===== src/rtl/wrbuf_pkg.sv =====
// Shared constants and types for the cache write-buffer controller.
package wrbuf_pkg;
    localparam int DEF_DEPTH  = 4;
    localparam int DEF_ADDR_W = 32;
    localparam int DEF_DATA_W = 64;

    localparam logic [1:0] SEL_D0   = 2'b00;
    localparam logic [1:0] SEL_D1   = 2'b01;
    localparam logic [1:0] SEL_D2   = 2'b10;
    localparam logic [1:0] SEL_IDLE = 2'b11;

    typedef enum logic {IDLE = 1'b0, BUSY = 1'b1} drain_state_t;

    // Next source index modulo 3.
    function automatic logic [1:0] rr_next(input logic [1:0] i);
        return (i == SEL_D2) ? SEL_D0 : i + 2'd1;
    endfunction
endpackage


===== src/rtl/wrbuf_rr_arb.sv =====
// 3-way round-robin arbiter; priority last+1, last+2, last. Grant/sel are combinational.
module wrbuf_rr_arb
    import wrbuf_pkg::*;
(
    input  logic       clk,
    input  logic       reset_n,
    input  logic [2:0] req,
    input  logic       en,
    output logic [2:0] grant,
    output logic [1:0] sel
);
    logic [1:0] last, p0, p1;
    logic [3:0] req_x;

    always_comb begin
        req_x = {1'b0, req};
        p0    = rr_next(last);
        p1    = rr_next(p0);
        sel   = SEL_IDLE;
        if (en) begin
            if (req_x[p0])        sel = p0;
            else if (req_x[p1])   sel = p1;
            else if (req_x[last]) sel = last;
        end
        grant = (sel == SEL_IDLE) ? 3'b000 : 3'(3'b001 << sel);
    end

    // Reset to d2 so d0 is first in line.
    always_ff @(posedge clk) begin
        if (!reset_n)              last <= SEL_D2;
        else if (sel != SEL_IDLE)  last <= sel;
    end
endmodule


===== src/rtl/wrbuf_ctrl.sv =====
// Write-buffer controller: arbitrates three sources into a FIFO and drains it to memory.
module wrbuf_ctrl
    import wrbuf_pkg::*;
#(
    parameter int DEPTH  = DEF_DEPTH,
    parameter int ADDR_W = DEF_ADDR_W,
    parameter int DATA_W = DEF_DATA_W
) (
    input  logic                       clk,
    input  logic                       reset_n,
    input  logic [2:0]                 req,
    input  logic [ADDR_W-1:0]          addr0,
    input  logic [ADDR_W-1:0]          addr1,
    input  logic [ADDR_W-1:0]          addr2,
    output logic [2:0]                 grant,
    output logic [1:0]                 WrBuf_sel,
    input  logic [DATA_W-1:0]          wrbuf_din,
    output logic                       full,
    output logic                       empty,
    output logic [$clog2(DEPTH):0]     count,
    output logic                       mem_req,
    output logic [ADDR_W-1:0]          mem_addr,
    output logic [DATA_W-1:0]          mem_data,
    input  logic                       mem_ack,
    input  logic                       flush,
    output logic                       flush_done
);
    localparam int PW = $clog2(DEPTH);
    localparam int CW = PW + 1;

    logic [ADDR_W-1:0] st_addr [DEPTH];
    logic [DATA_W-1:0] st_data [DEPTH];
    logic [PW-1:0]     wr_ptr, rd_ptr, rd_nxt;
    logic [CW-1:0]     count_nxt;
    logic [ADDR_W-1:0] push_addr, head_addr;
    logic [DATA_W-1:0] head_data;
    logic              push, pop, load, from_nxt, flush_seen;
    drain_state_t      state, state_nxt;

    wrbuf_rr_arb u_arb (
        .clk     (clk),
        .reset_n (reset_n),
        .req     (req),
        .en      (!full && !flush),
        .grant   (grant),
        .sel     (WrBuf_sel)
    );

    always_comb begin
        push = |grant;
        pop  = (state == BUSY) && mem_ack;
        case (WrBuf_sel)
            SEL_D0:  push_addr = addr0;
            SEL_D1:  push_addr = addr1;
            default: push_addr = addr2;
        endcase
        count_nxt = count + CW'(push) - CW'(pop);
        rd_nxt    = rd_ptr + PW'(1);
    end

    always_comb begin
        state_nxt = state;
        load      = 1'b0;
        from_nxt  = 1'b0;
        case (state)
            IDLE: if (count != '0) begin
                state_nxt = BUSY;
                load      = 1'b1;
            end
            BUSY: if (mem_ack) begin
                if (count_nxt != '0) begin
                    load     = 1'b1;
                    from_nxt = 1'b1;
                end else begin
                    state_nxt = IDLE;
                end
            end
            default: state_nxt = IDLE;
        endcase
    end

    // Back-to-back with a single stored entry: the next head is the one being pushed now.
    always_comb begin
        if (from_nxt && push && (wr_ptr == rd_nxt)) begin
            head_addr = push_addr;
            head_data = wrbuf_din;
        end else begin
            head_addr = st_addr[from_nxt ? rd_nxt : rd_ptr];
            head_data = st_data[from_nxt ? rd_nxt : rd_ptr];
        end
    end

    always_ff @(posedge clk) begin
        if (push) begin
            st_addr[wr_ptr] <= push_addr;
            st_data[wr_ptr] <= wrbuf_din;
        end
    end

    always_ff @(posedge clk) begin
        if (!reset_n) begin
            wr_ptr     <= '0;
            rd_ptr     <= '0;
            count      <= '0;
            full       <= 1'b0;
            empty      <= 1'b1;
            state      <= IDLE;
            mem_req    <= 1'b0;
            mem_addr   <= '0;
            mem_data   <= '0;
            flush_seen <= 1'b0;
            flush_done <= 1'b0;
        end else begin
            if (push) wr_ptr <= wr_ptr + PW'(1);
            if (pop)  rd_ptr <= rd_nxt;
            count   <= count_nxt;
            full    <= (count_nxt == CW'(DEPTH));
            empty   <= (count_nxt == '0);
            state   <= state_nxt;
            mem_req <= (state_nxt == BUSY);
            if (load) begin
                mem_addr <= head_addr;
                mem_data <= head_data;
            end
            // One pulse per flush assertion, on the first empty-and-idle edge.
            flush_done <= flush && !flush_seen && (state == IDLE) && (count == '0);
            flush_seen <= flush && (flush_seen || ((state == IDLE) && (count == '0)));
        end
    end
endmodule


===== config.mk =====
export PLATFORM = asap7
export DESIGN_NAME = wrbuf_ctrl
export DESIGN_NICKNAME = d
export VERILOG_FILES = /design/src/rtl/wrbuf_pkg.sv /design/src/rtl/wrbuf_rr_arb.sv /design/src/rtl/wrbuf_ctrl.sv
export SDC_FILE = /design/constraint.sdc
export NUM_CORES = 1
export LEC_CHECK = 0
export BUFFER_PORTS_ARGS = -buffer_cell BUFx3_ASAP7_75t_R
export CORE_ASPECT_RATIO = 1.5
export CORE_MARGIN = 2
export CORE_UTILIZATION = 42
export CORNER = BC
export CTS_BUF_LIST = BUFx8_ASAP7_75t_R BUFx16f_ASAP7_75t_R
export DETAILED_ROUTE_END_ITERATION = 7
export PLACE_DENSITY = 0.72
export SLEW_MARGIN = 10
export SYNTH_ARGS = -nofsm -noshare
export SYNTH_HDL_FRONTEND = slang
export SYNTH_SLANG_ARGS = --single-unit

===== constraint.sdc =====
# times in ps, capacitances in fF
create_clock -name clk -period 380 [get_ports clk]
set_input_delay 57 -clock clk [delete_from_list [all_inputs] [get_ports clk]]
set_output_delay 57 -clock clk [all_outputs]
set_load 10 [all_outputs]

# [Yosys cells after proc, flatten, opt, wreduce, memory -nomap -nowiden]
# Memories as Yosys holds them, arrays and structs flattened.
# Index checks and enable logic that the tools add are counted.
[totals] ff_bits=110 ramBits=384 in_bits=167 out_inout_bits=108 word_cells=76 memories=2
[memory_table] memory="st_data" depth=4 word_bits=64 rd=1 rd_ports_with_merged_regs=0 write_ports=1 line="wrbuf_ctrl.sv:32" rtl="logic [DATA_W-1:0] st_data [DEPTH];"
[memory_table] memory="st_addr" depth=4 word_bits=32 rd=1 rd_ports_with_merged_regs=0 write_ports=1 line="wrbuf_ctrl.sv:31" rtl="logic [ADDR_W-1:0] st_addr [DEPTH];"
[classes] addsub=6 n_lt_le_gt_ge=3 n_eq_ne=7 n_shift=1 muxes=26 bitwise=1 reduce_logical=19
[ops] operator="2-to-1 mux 64 bit" n=1
[ops] operator="one-hot mux 32 bit (2 select lines)" n=1
[ops] operator="2-to-1 mux 32 bit" n=1
[ops] operator="2-to-1 mux 2 bit" n=7
[ops] operator="2-to-1 mux 1 bit" n=10
[ops] operator="logical AND 1 bit" n=9
[ops] operator="less-than comparator 2 x 3 -> 1 bit (second input constant)" n=3
[ops] operator="adder 2 x 1 -> 2 bit (second input constant)" n=4
[ops] operator="binary-select mux 1 bit (select 2 bit)" n=3
[ops] operator="equality test 2 bit (second input constant)" n=3
[ops] operator="logical NOT 3 bit" n=2
[ops] operator="nonzero test 3 bit" n=2
[ops] operator="one-hot mux 1 bit (2 select lines)" n=2
[ops] operator="adder 3 x 1 -> 3 bit" n=1
[ops] operator="equality test 3 bit (second input constant)" n=1
[ops] operator="logical NOT 1 bit" n=3
[ops] operator="2-to-1 mux 3 bit" n=1
[ops] operator="OR reduction 3 bit" n=1
[ops] operator="left shift 1 x 2 -> 3 bit (first input constant)" n=1
[ops] operator="subtractor 3 x 1 -> 3 bit" n=1
[ops] operator="equality test 2 x 1 -> 1 bit (second input constant)" n=1
[ops] operator="equality test 2 bit" n=1
[ops] operator="logical NOT 2 bit" n=1
[ops] operator="inequality test 2 bit (second input constant)" n=1
[ops] operator="2 further kinds" n=2

# [Longest topological paths before layout]
# Gate-level depths: netlist of run 1.
[logic_depth] depth_word=21 depth_mapped=16 depth_no_buf=12

# [By module]
# A second synthesis of run 1 with hierarchy kept.
[unflattened] hier_cells=3076 area_unflattened_um2=397.830
[by_module_without_submodules] mod="wrbuf_ctrl" instances=1 cells_per_inst=3052 area_each_um2=395.235 seq_area_each_um2=143.467
[by_module_without_submodules] mod="wrbuf_rr_arb" instances=1 cells_per_inst=24 area_each_um2=2.595 seq_area_each_um2=0.583

# [Worst setup path after synthesis of run 1]
# OpenSTA, ideal clock, no wires.
[synth_timing] kind="in2reg" start="in req[1]" end="reg mem_addr[10]" setup_ps=15.2 t_arrival_ps=392.4 required_ps=364.8 path_slack_ps=-27.5 stages=16 n_path_buf=4 cell_sequence="OR2x2 > OA211x2 > BUFx6f > OR2x2 > BUFx2 > AOI21x1 > FAx1 > XNOR2x2 > XNOR2x2 > OA211x2 > OA221x2 > NOR2x2 > BUFx6f > BUFx6f > AND4x1 > OA31x2"
[synth_via] elab_chain_cells=18 elab_cells_between_ends=29 cone_classes="add/sub: 2; eq/ne: 2; shift: 1; mux: 18; reduce/logical: 5; memory: 1"
[synth_rtl] item="start, declared" line="wrbuf_ctrl.sv:11" rtl="input logic [2:0] req,"
[synth_rtl] item="binary-select mux 1 bit (select 2 bit)" line="wrbuf_rr_arb.sv:23" rtl="else if (req_x[last]) sel = last;"
[synth_rtl] item="2-to-1 mux 1 bit (not written as such)" line="wrbuf_rr_arb.sv:23"
[synth_rtl] item="2-to-1 mux 2 bit" line="wrbuf_rr_arb.sv:23"
[synth_rtl] item="2-to-1 mux 2 bit" line="wrbuf_rr_arb.sv:22" rtl="else if (req_x[p1]) sel = p1;"
[synth_rtl] item="2-to-1 mux 2 bit *" line="wrbuf_rr_arb.sv:21" rtl="if (req_x[p0]) sel = p0;"
[synth_rtl] item="2-to-1 mux 2 bit *" line="wrbuf_rr_arb.sv:20" rtl="if (en) begin"
[synth_rtl] item="equality test 2 bit / left shift 1 x 2 -> 3 bit (equally long branches)" line="wrbuf_rr_arb.sv:25" rtl="grant = (sel == SEL_IDLE) ? 3'b000 : 3'(3'b001 << sel);"
[synth_rtl] item="2-to-1 mux 3 bit" line="wrbuf_rr_arb.sv:25"
[synth_rtl] item="[... 2 more ...]"
[synth_rtl] item="subtractor 3 x 1 -> 3 bit" line="wrbuf_ctrl.sv:57" rtl="count_nxt = count + CW'(push) - CW'(pop);"
[synth_rtl] item="nonzero test 3 bit" line="wrbuf_ctrl.sv:71" rtl="if (count_nxt != '0) begin"
[synth_rtl] item="2-to-1 mux 1 bit" line="wrbuf_ctrl.sv:71"
[synth_rtl] item="2-to-1 mux 1 bit" line="wrbuf_ctrl.sv:70" rtl="BUSY: if (mem_ack) begin"
[synth_rtl] item="2-to-1 mux 1 bit" line="wrbuf_ctrl.sv:65" rtl="case (state)"
[synth_rtl] item="2-to-1 mux 2 bit / logical AND 1 bit (equally long branches)" line="wrbuf_ctrl.sv:88, wrbuf_ctrl.sv:84"
[synth_rtl] item="memory read (4 x 32 bit) / logical AND 1 bit (equally long branches)"
[synth_rtl] item="2-to-1 mux 32 bit" line="wrbuf_ctrl.sv:84" rtl="if (from_nxt && push && (wr_ptr == rd_nxt)) begin"
[synth_rtl] item="end signal, assigned" line="wrbuf_ctrl.sv:122" rtl="mem_addr <= head_addr;"
[synth_rtl] item="end, declared" line="wrbuf_ctrl.sv:22" rtl="output logic [ADDR_W-1:0] mem_addr,"
# Every way passes the cells marked *; elsewhere a longest branch is shown, timed or not. The select of a mux whose other input is x is not followed.
# A chain may end at the register's enable or synchronous reset.

# [Final worst setup path of run 1]
[layout_timing] start="reg u_arb.last[1]" end="reg mem_data[44]"
[layout_via] elab_chain_cells=21 elab_cells_between_ends=32 cone_classes="add/sub: 4; eq/ne: 3; shift: 1; mux: 19; reduce/logical: 4; memory: 1"
[layout_rtl] item="start, declared" line="wrbuf_rr_arb.sv:12" rtl="logic [1:0] last, p0, p1;"
[layout_rtl] item="start signal, assigned" line="wrbuf_rr_arb.sv:31" rtl="else if (sel != SEL_IDLE) last <= sel;"
[layout_rtl] item="adder 2 x 1 -> 2 bit / equality test 2 bit (equally long branches)" line="wrbuf_pkg.sv:16" rtl="return (i == SEL_D2) ? SEL_D0 : i + 2'd1;"
[layout_rtl] item="2-to-1 mux 2 bit" line="wrbuf_pkg.sv:16"
[layout_rtl] item="adder 2 x 1 -> 2 bit / equality test 2 bit (equally long branches)" line="wrbuf_pkg.sv:16"
[layout_rtl] item="2-to-1 mux 2 bit" line="wrbuf_pkg.sv:16"
[layout_rtl] item="binary-select mux 1 bit (select 2 bit)" line="wrbuf_rr_arb.sv:22"
[layout_rtl] item="2-to-1 mux 1 bit (not written as such)" line="wrbuf_rr_arb.sv:22"
[layout_rtl] item="2-to-1 mux 2 bit" line="wrbuf_rr_arb.sv:22"
[layout_rtl] item="2-to-1 mux 2 bit *" line="wrbuf_rr_arb.sv:21"
[layout_rtl] item="[... 5 more ...]"
[layout_rtl] item="subtractor 3 x 1 -> 3 bit" line="wrbuf_ctrl.sv:57"
[layout_rtl] item="nonzero test 3 bit" line="wrbuf_ctrl.sv:71"
[layout_rtl] item="2-to-1 mux 1 bit" line="wrbuf_ctrl.sv:71"
[layout_rtl] item="2-to-1 mux 1 bit" line="wrbuf_ctrl.sv:70"
[layout_rtl] item="2-to-1 mux 1 bit" line="wrbuf_ctrl.sv:65"
[layout_rtl] item="2-to-1 mux 2 bit / logical AND 1 bit (equally long branches)" line="wrbuf_ctrl.sv:89, wrbuf_ctrl.sv:84"
[layout_rtl] item="memory read (4 x 64 bit) / logical AND 1 bit (equally long branches)"
[layout_rtl] item="2-to-1 mux 64 bit" line="wrbuf_ctrl.sv:84"
[layout_rtl] item="end signal, assigned" line="wrbuf_ctrl.sv:123" rtl="mem_data <= head_data;"
[layout_rtl] item="end, declared" line="wrbuf_ctrl.sv:23" rtl="output logic [DATA_W-1:0] mem_data,"
# Marks and branches as above.

==> metrics.md, run 1 <==
| Metric | Value |
|---|---|
| Dpl cells | `3995` |
| Beginning of the worst hold path | `wrbuf_din[26]` |
| Worst min path class | `in2reg` |
| Vias in the first global route | `29000` |
| GP Congestion | `0.564` |
| Syn_area_per_cell | `0.116 sq um` |
| Tmin final | `376 ps` |
| Slew @ Worst Pin | `201 ps` |
| Final worst-path cycle share | `98.8%` |
| Final #Nets | `3924` |
| Clk slew on worst S/H paths | `19 ps` |
| Reg-to-Reg Start | `u_arb.last[1]` |
| Post-synthesis simple-gate area fraction | `31.6%` |
| Num CTS Buffers | `26` |
| Fraction of registers with async set/reset | `0%` |
| XOR/XNOR Fraction of Synth Area | `0.233%` |
| Die height | `42.4 microns` |
| Pins over their slew limit | `0` |
| Main synth FF type | `DFFHQNx1` |
| Finished Layout Cells | `4129` |
| Final setup fails | `0` |
| Residual DRC | `0` |
| Unrepaired setup endpoints after global routing | `true` |
| Ant diodes | `0` |
| Global-route usage over all layers | `9.36%` |
| Critical path type | `reg2reg` |
| CP startpoint | `u_arb.last[1]` |
| Max frequency | `2660 MHz` |
| Adder-Cell Fraction of Synth Area | `0.0493%` |
| Rel. slew slack | `37.2%` |
| Cells on worst reg2reg path | `14` |
| Post-synthesis compound-gate area fraction | `23.8%` |
| Initial Utilization | `42.5%` |
| I/O pin cnt | `275` |
| Final HPWL DP | `6.94 mm` |
| Vias per cell | `7.78` |
| Floorplan row count | `141` |
| TritonCTS clock tree | `built` |
| Die ar. | `0.00126 sq mm` |
| Crit path DAT | `443 ps` |
| Post_cts resized | `0` |
| Most common cell after layout, fill and taps aside | `AO21x1` |
| Outcome | `complete, no violations` |
| Clock Tree Buf Depth | `3` |
| Fin. Hold Viols | `0` |
| Critical path peak fanout | `20` |
| Pwr/cell area | `27100 mW/mm^2` |
| Crit path capture type | `flip-flop` |
| Cell area after synthesis | `414 sq um` |
| Peak VDD IR | `0.00852 V` |
| Via Count | `32100` |
| Lkg Pwr | `0.294 uW` |
| Post-Route WL | `10.3 mm` |
| GRT overflow | `0` |
| First-pass GRT wire length | `15.5 mm` |
| Drt first pass iters | `6` |
| Largest net degree at the start of global routing | `97` |
| Commonest cells after routing, fill and taps aside | `612 x AO21x1, 493 x DFFHQNx1, 388 x NOR2x1, 378 x OR3x1, 357 x BUFx3` |
| Synth warn | `1` |
| Worst skew pair latency | `78 ps` |
| Clock sink count | `494` |
| Antenna Nets Post-Route | `0` |
| Share of layout cells above drive strength 1 | `22.4%` |
| Seq/Total Area, Yosys | `34.8%` |
| Worst Path Required | `447 ps` |
| DRT iter0 DRCs | `843` |
| Hold depth | `3` |
| Core Area | `972 sq um` |
| CP startpoint kind | `flip-flop` |
| Die Wd | `29.6 microns` |
| Area grow syn2layout | `11.2%` |
| Root buf cell | `BUFx8` |
| Final total power | `12500 uW` |
| Seq cells post-synth | `494` |
| Mapped Nets | `3721` |
| I/O Buffers | `274` |
| Mapped Cells | `3553` |
| Max-capacitance violation count | `0` |
| Library cells used by synthesis | `33` |
| DR WL/cell | `2.49 microns` |
| Largest family of logic cells by synthesized area | `simple AND/OR/NAND/NOR gates` |
| H-Tree Depth | `1` |
| Clock skew | `10.4 ps` |
==> logic make-up (layout without fill, tap and decap cells) <==
logic type | after synthesis | count (layout)
DFF | 494 | 494
and+or+nand+nor | 1446 | 1446
xor gates and xnor gates | 6 | 6
buffers and inverters | 649 | 872
AOI/OAI and AO/OA | 957 | 957
adders and majority gates | 1 | 1
==> final cells by class <==
cell class                      instances  area (sq um)
Fill cell                            4952           512
Sequential cell                       494           144
Clock inverter                         16          1.92
Inverter                              309          13.6
Timing Repair Buffer                  515          49.4
Multi-Input combinational cell       2410           231
Tap cell                              353          10.3
Clock buffer                           32          9.83
==> synthesized netlist by cell type, types with 57 or more instances <==
cell	number	share of area, %
NAND2x1	290	6.1
AND4x1	191	4.7
BUFx2	318	5.6
AO221x1	94	3.3
AO21x1	612	13
INVx1	308	3.3
OR3x1	379	8.0
AO22x1	57	1.8
AND2x2	80	1.7
OA211x2	104	2.9
NOR2x1	388	8.2
OR4x1	94	2.3
DFFHQNx1	494	35
==> registers in the layout (all words and copies together) (netlist names) <==
signal,flops
st_data,256
empty,1
mem_addr,32
count,3
flush_done,1
mem_data,64
wr_ptr,2
state,1
full,1
st_addr,128
rd_ptr,2
u_arb.last,2
flush_seen,1
==> timing repair <==
action                                 4_1_cts  5_1_grt
gates cloned                                 0        0
setup buffers                                2        5
setup endpoints to repair                   14       22
endpoints found under the hold margin      261        2
pin swaps                                    1        3
hold buffers                                77        2
==> worst paths after layout <==
| kind | endpoint | slack, ps |
|---|---|---|
| max | mem_data[44] | 4 |
| min | st_data[0][26] | 5 |
| max reg2reg | mem_data[44] | 4 |
| min reg2reg | flush_done | 38 |
==> per-stage QoR <==
step / area [sq um] / TNS (ps) / hold WS [ps] / utilization, % / setup slack (ps)
finish: 460 / 0 / 4.79 / 47.3 / 4.47
global route: 460 / -12.6 / 0.642 / 47.3 / -2.79
CTS: 459 / 0 / 0.109 / 47.3 / 7.49
detailed placement: 442 / -1140 / 37.2 / 45.5 / -20.0
global placement: 442 / -855 / 36.5 / 45.5 / -15.9
floorplan: 414 / -1205 / 35.4 / - / -23.0
==> worst max-delay path, stage by stage (launching register included) <==
cell      delay, ps
DFFHQNx1         40
OA21x2           20
OA211x2          27
OR2x2            23
AOI21x1          12
FAx1             42
BUFx3            20
BUFx3            12
OA211x2          27
OA221x2          34
NOR2x2           18
BUFx3            19
BUFx6f           18
AO221x1          23
AO22x1           16
==> where the power goes <==
group / leakage [uW] / switching [uW] / internal, uW
clock network: 0.0111 / 754 / 765
registers: 0.0760 / 761 / 3770
logic: 0.207 / 3470 / 2940
==> metal layers <==
metal	vias up	track usage, %	wire length, microns
M1	12800	-	-
M2	17300	20.2	3670
M3	1874	20.8	5300
M4	165	2.52	1080
M5	2	1.55	227
M6	0	0	0
M7	-	0	0
Note: power is estimated with default switching activity, not from simulation.
==> run 2, diff against run 1 <==
Settings changed: GPL_TIMING_DRIVEN from default to 0, HOLD_SLACK_MARGIN from default to 10.0.
==> metrics.md, run 2 (synthesis results as in run 1) <==
| Metric | Value |
|---|---|
| Outcome | `complete, no violations` |
| Max-capacitance violation count | `0` |
| Worst min path class | `in2reg` |
| Final #Nets | `4186` |
| DR WL/cell | `2.78 microns` |
| Slowest-stage cell, CP | `DFFHQNx1` |
| Clock sink count | `494` |
| Via Count | `34900` |
| Finished Layout Cells | `4387` |
| Max frequency | `2650 MHz` |
| Worst setup endpoint | `mem_addr[22]` |
| H-Tree Depth | `1` |
| Vias in the first global route | `31400` |
| Worst Path Required | `449 ps` |
| Unrepaired setup endpoints after global routing | `true` |
| Crit path capture type | `flip-flop` |
| Footprint of the multi-input gates | `231 sq um` |
| CP Depth | `15` |
| Lkg Pwr | `0.300 uW` |
| Antenna Nets Post-Route | `0` |
| Share of layout cells above drive strength 1 | `27.2%` |
| I/O pin cnt | `275` |
| Tmin final | `377 ps` |
| Pins over their slew limit | `0` |
| Post-layout instance area | `473 sq um` |
| Die Wd | `29.6 microns` |
| Area grow syn2layout | `14.2%` |
| CP startpoint | `u_arb.last[1]` |
| CP startpoint kind | `flip-flop` |
| Clock Tree Buf Depth | `3` |
| Most flop-heavy register | `st_data` |
| Commonest cells after routing, fill and taps aside | `612 x AO21x1, 493 x DFFHQNx1, 437 x BUFx2, 388 x NOR2x1, 379 x OR3x1` |
| Core Area | `972 sq um` |
| Placement-stage cell area | `448 sq um` |
| Peak VDD IR | `0.00710 V` |
| Max reg flops | `256` |
| GP Congestion | `0.606` |
| I/O Buffers | `274` |
| Critical path peak fanout | `8` |
| Global-route usage over all layers | `11.1%` |
| Slowest stage delay, CP | `41 ps` |
| Ant diodes | `0` |
| Reg-to-Reg Start | `u_arb.last[1]` |
| Initial Utilization | `42.5%` |
| Post-Route WL | `12.2 mm` |
| DRT iter0 DRCs | `928` |
| Top flop regs | `st_data: 256 flops, st_addr: 128 flops, mem_data: 64 flops` |
| Die height | `42.4 microns` |
| Cells on worst reg2reg path | `15` |
| Pwr/cell area | `26600 mW/mm^2` |
| Rel. slew slack | `76.9%` |
| Num CTS Buffers | `25` |
| Root buf cell | `BUFx8` |
| CP cell instances | `OA21x2 -> OA211x2 -> BUFx6f -> NAND2x2 -> AOI21x1 -> FAx1 -> XNOR2x2 -> XNOR2x2 -> OA211x2 -> OA221x2 -> BUFx6f -> BUFx12f -> AND4x1 -> AO221x1 -> AO22x2` |
| Die ar. | `0.00126 sq mm` |
| First-pass GRT wire length | `17.8 mm` |
| Clk slew on worst S/H paths | `16 ps` |
| Residual DRC | `0` |
| Floorplan row count | `141` |
| Crit path DAT | `446 ps` |
| Slew @ Worst Pin | `73.8 ps` |
| Fin. Hold Viols | `0` |
| TritonCTS clock tree | `built` |
| Final HPWL DP | `8.99 mm` |
| Vias per cell | `7.94` |
| Total area of sequential cells | `144 sq um` |
| GRT overflow | `0` |
| Final setup fails | `0` |
| Most common cell after layout, fill and taps aside | `AO21x1` |
| Fillers | `5202` |
| Reg-to-Reg End | `mem_addr[22]` |
| Drt first pass iters | `5` |
| Critical path type | `reg2reg` |
| Dpl cells | `4180` |
| Worst skew pair latency | `80 ps` |
| Largest net degree at the start of global routing | `28` |
| Final worst-path cycle share | `99.2%` |
| Clock skew | `12.2 ps` |
| Reg-to-reg setup timing slack | `3 ps` |
| Critical path's top delay family | `compound AO/OA/AOI/OAI gates` |
| CP bufs+invs | `3` |
## run 2: what timing repair did
item	CTS	global route
gates cloned	2	0
hold endpoints to repair	355	0
setup buffers	15	4
resized for setup	53	5
pin swaps	19	7
hold buffers	145	0
setup endpoints to repair	96	93
## run 2: through the flow
step	power, uW	worst slack [ps]	TNS [ps]	hold slack, ps	util [%]
6_report	12600	2.88	0	15.3	48.6
5_1_grt	12900	-2.42	-11.6	11.5	48.6
4_1_cts	12500	-6.45	-83.6	10.2	48.6
3_5_place_dp	11000	-103	-8352	36.6	46.1
3_3_place_gp	11000	-103	-8415	37.1	46.1
2_1_floorplan	9820	-23.0	-1205	35.4	-
## run 2: area by class of cell
cell class / count / area share [%]
clock buffer: 32 / 1.89
multi-input combinational: 2410 / 48.8
clock inverter: 11 / 0.305
buffer: 338 / 5.68
tap: 353 / 2.18
inverter: 309 / 2.87
sequential: 494 / 30.5
timing repair buffer: 440 / 7.79
## run 2: worst min-delay path, delay by kind of cell
family | cells | cell delay, ps
compound gates | 2 | 40
buf+inv | 1 | 10
## run 2: how the worst min path moves through the flow
stage,from,end,slack [ps],depth (start not counted)
2_1_floorplan,flush_seen,flush_done,35,1
3_3_place_gp,flush_seen,flush_done,37,1
3_5_place_dp,flush_seen,flush_done,37,1
4_1_cts,addr2[15],st_addr[3][15],10,3
5_1_grt,addr2[3],st_addr[1][3],12,3
6_report,addr2[3],st_addr[2][3],15,3
## run 2: routing by layer
layer,up-vias,wire length (microns),global-route usage (%)
M1,13300,-,-
M2,18700,4160,23.3
M3,2557,6210,24.4
M4,296,1460,3.53
M5,2,376,2.26
M6,0,0,0
M7,-,0,0
## run 2: where the power goes
part,switching [uW],internal [uW]
clock,727,686
sequential,788,3770
combinational,3650,2960
==> run 3, diff against run 2 <==
Settings changed: CORE_MARGIN 2 to 1.
==> metrics.md, run 3 (synthesis results as in run 1) <==
| Metric | Value |
|---|---|
| Outcome | `finished, violations left` |
| Violated checks | `negative setup slack` |
| Die Wd | `27.6 microns` |
| Clock power frac | `11.5%` |
| Placement-stage cell area | `448 sq um` |
| Dpl cells | `4183` |
| CP bufs+invs | `3` |
| Pre-CTS setup slack | `-102 ps` |
| Clock skew | `7.80 ps` |
| Critical path peak fanout | `10` |
| CP startpoint kind | `flip-flop` |
| Drt first pass iters | `5` |
| Hold slack | `15.6 ps` |
| Comb pwr share | `52.3%` |
| M3 Track Usage GR | `27.0%` |
| Int Power | `7450 uW` |
| Final worst-path cycle share | `101%` |
| Max reg flops | `256` |
| Slowest-stage cell, CP | `DFFHQNx1` |
| Global-route usage over all layers | `12.3%` |
| Root buf cell | `BUFx8` |
| Vias per cell | `7.91` |
| Vias in the first global route | `31300` |
| Crit path capture type | `flip-flop` |
| GRT overflow | `0` |
| Final setup fails | `24` |
| Top Usage Layer GRT | `M3` |
| Pwr/cell area | `26700 mW/mm^2` |
| Worst min path class | `in2reg` |
| DRT iter0 DRCs | `1205` |
| Critical path type | `reg2reg` |
| Slowest stage delay, CP | `41 ps` |
| Num CTS Buffers | `25` |
| Residual DRC | `0` |
| Final #Nets | `4184` |
| Rel. slew slack | `78.1%` |
| Max frequency | `2600 MHz` |
| Via Count | `34700` |
| Die ar. | `0.00112 sq mm` |
| Critical path's top delay family | `compound AO/OA/AOI/OAI gates` |
| Clock Tree Buf Depth | `3` |
| Fillers | `5260` |
| Core Area | `981 sq um` |
| I/O Buffers | `274` |
| Most flop-heavy register | `st_data` |
| Ant diodes | `0` |
| Unrepaired setup endpoints after global routing | `true` |
| GP Congestion | `0.609` |
| Seq pwr share | `36.1%` |
| Antenna Nets Post-Route | `0` |
| Area grow syn2layout | `14.4%` |
| Lkg Pwr | `0.301 uW` |
| Clock sink count | `494` |
| Global Route M4 Usage | `3.04%` |
| Initial Utilization | `42.2%` |
| Pins over their slew limit | `0` |
| Tmin final | `385 ps` |
| Worst skew pair latency | `76 ps` |
| TritonCTS clock tree | `built` |
| Most common cell after layout, fill and taps aside | `AO21x1` |
| Crit path DAT | `454 ps` |
| Finished Layout Cells | `4390` |
| Setup WS post-layout | `-5.16 ps` |
| Post-Route WL | `11.9 mm` |
| Fin. Hold Viols | `0` |
| First-pass GRT wire length | `17.5 mm` |
| Largest net degree at the start of global routing | `29` |
| Clk slew on worst S/H paths | `17 ps` |
| Peak VDD IR | `0.00680 V` |
| DR WL/cell | `2.71 microns` |
| Worst Path Required | `449 ps` |
| Final HPWL DP | `8.69 mm` |
| Slew @ Worst Pin | `70.2 ps` |
| Sw Share | `41.0%` |
| Die height | `40.4 microns` |
| Reg-to-reg setup timing slack | `-5 ps` |
| H-Tree Depth | `1` |
| GR Util M2 | `26.4%` |
| Top flop regs | `st_data: 256 flops, st_addr: 128 flops, mem_data: 64 flops` |
| Post-layout instance area | `473 sq um` |
| Net Switching | `5170 uW` |
| Commonest cells after routing, fill and taps aside | `612 x AO21x1, 493 x DFFHQNx1, 434 x BUFx2, 388 x NOR2x1, 379 x OR3x1` |
| Floorplan row count | `142` |
| I/O pin cnt | `275` |
| Max-capacitance violation count | `0` |
| Share of layout cells above drive strength 1 | `27.2%` |
| CP cell instances | `OA21x2 -> OA211x2 -> BUFx6f -> NAND2x2 -> AOI21x1 -> FAx1 -> XNOR2x2 -> XNOR2x2 -> OA211x2 -> OA221x2 -> BUFx6f -> BUFx12f -> AND4x1 -> AO221x1 -> AO22x2` |
-- run 3: timing repair --
item                                    in CTS  in global routing
hold buffers                               141                  0
setup buffers                               17                  5
pin swaps                                   18                 13
hold endpoints to repair                   312                  0
gates cloned                                 0                  1
endpoints found under the setup margin      96                 96
resized for setup                           41                  6
-- run 3: path summary, 6_finish.rpt --
kind,depth (start not counted),start,to
min reg2reg,1,flush_seen,flush_done
max reg2reg,15,u_arb.last[1],mem_addr[29]
min,3,addr2[14],st_addr[3][14]
max,15,u_arb.last[1],mem_addr[29]
-- run 3: stage by stage --
step / TNS (ps) / util, % / total power [uW]
finish: -36.3 / 48.2 / 12600
global placement: -8307 / 45.7 / 11000
detailed placement: -8358 / 45.7 / 11000
CTS: -331 / 48.2 / 12600
floorplan: -1205 / - / 9820
global route: -232 / 48.2 / 13000
-- run 3: layout make-up --
type | instances | area [sq um] | share of cell area (%)
buffer | 338 | 26.9 | 5.68
clock buffer | 31 | 9.21 | 1.95
inverter | 309 | 13.5 | 2.86
clock inverter | 14 | 1.94 | 0.410
timing repair buffer | 438 | 36.7 | 7.75
sequential | 494 | 144 | 30.4
multi-input combinational | 2410 | 231 | 48.7
tap | 356 | 10.4 | 2.19
-- run 3: worst min-delay path, cell delays in order --
cell	delay, ps
BUFx3	10
AO21x1	20
AO21x1	18
-- run 3: power groups by stage --
stage | logic (uW) | clock network [uW] | registers [uW]
2_1_floorplan | 5270 | 0 | 4550
3_3_place_gp | 6350 | 0 | 4630
3_5_place_dp | 6380 | 0 | 4630
4_1_cts | 6540 | 1460 | 4560
5_1_grt | 6840 | 1510 | 4600
6_report | 6610 | 1460 | 4560
-- run 3: metal layers --
| metal | routed length, microns | vias to the layer above |
|---|---|---|
| M2 | 4040 | 18600 |
| M1 | - | 13300 |
| M5 | 392 | 4 |
| M7 | 0 | - |
| M4 | 1360 | 263 |
| M3 | 6100 | 2551 |
| M6 | 3 | 0 |
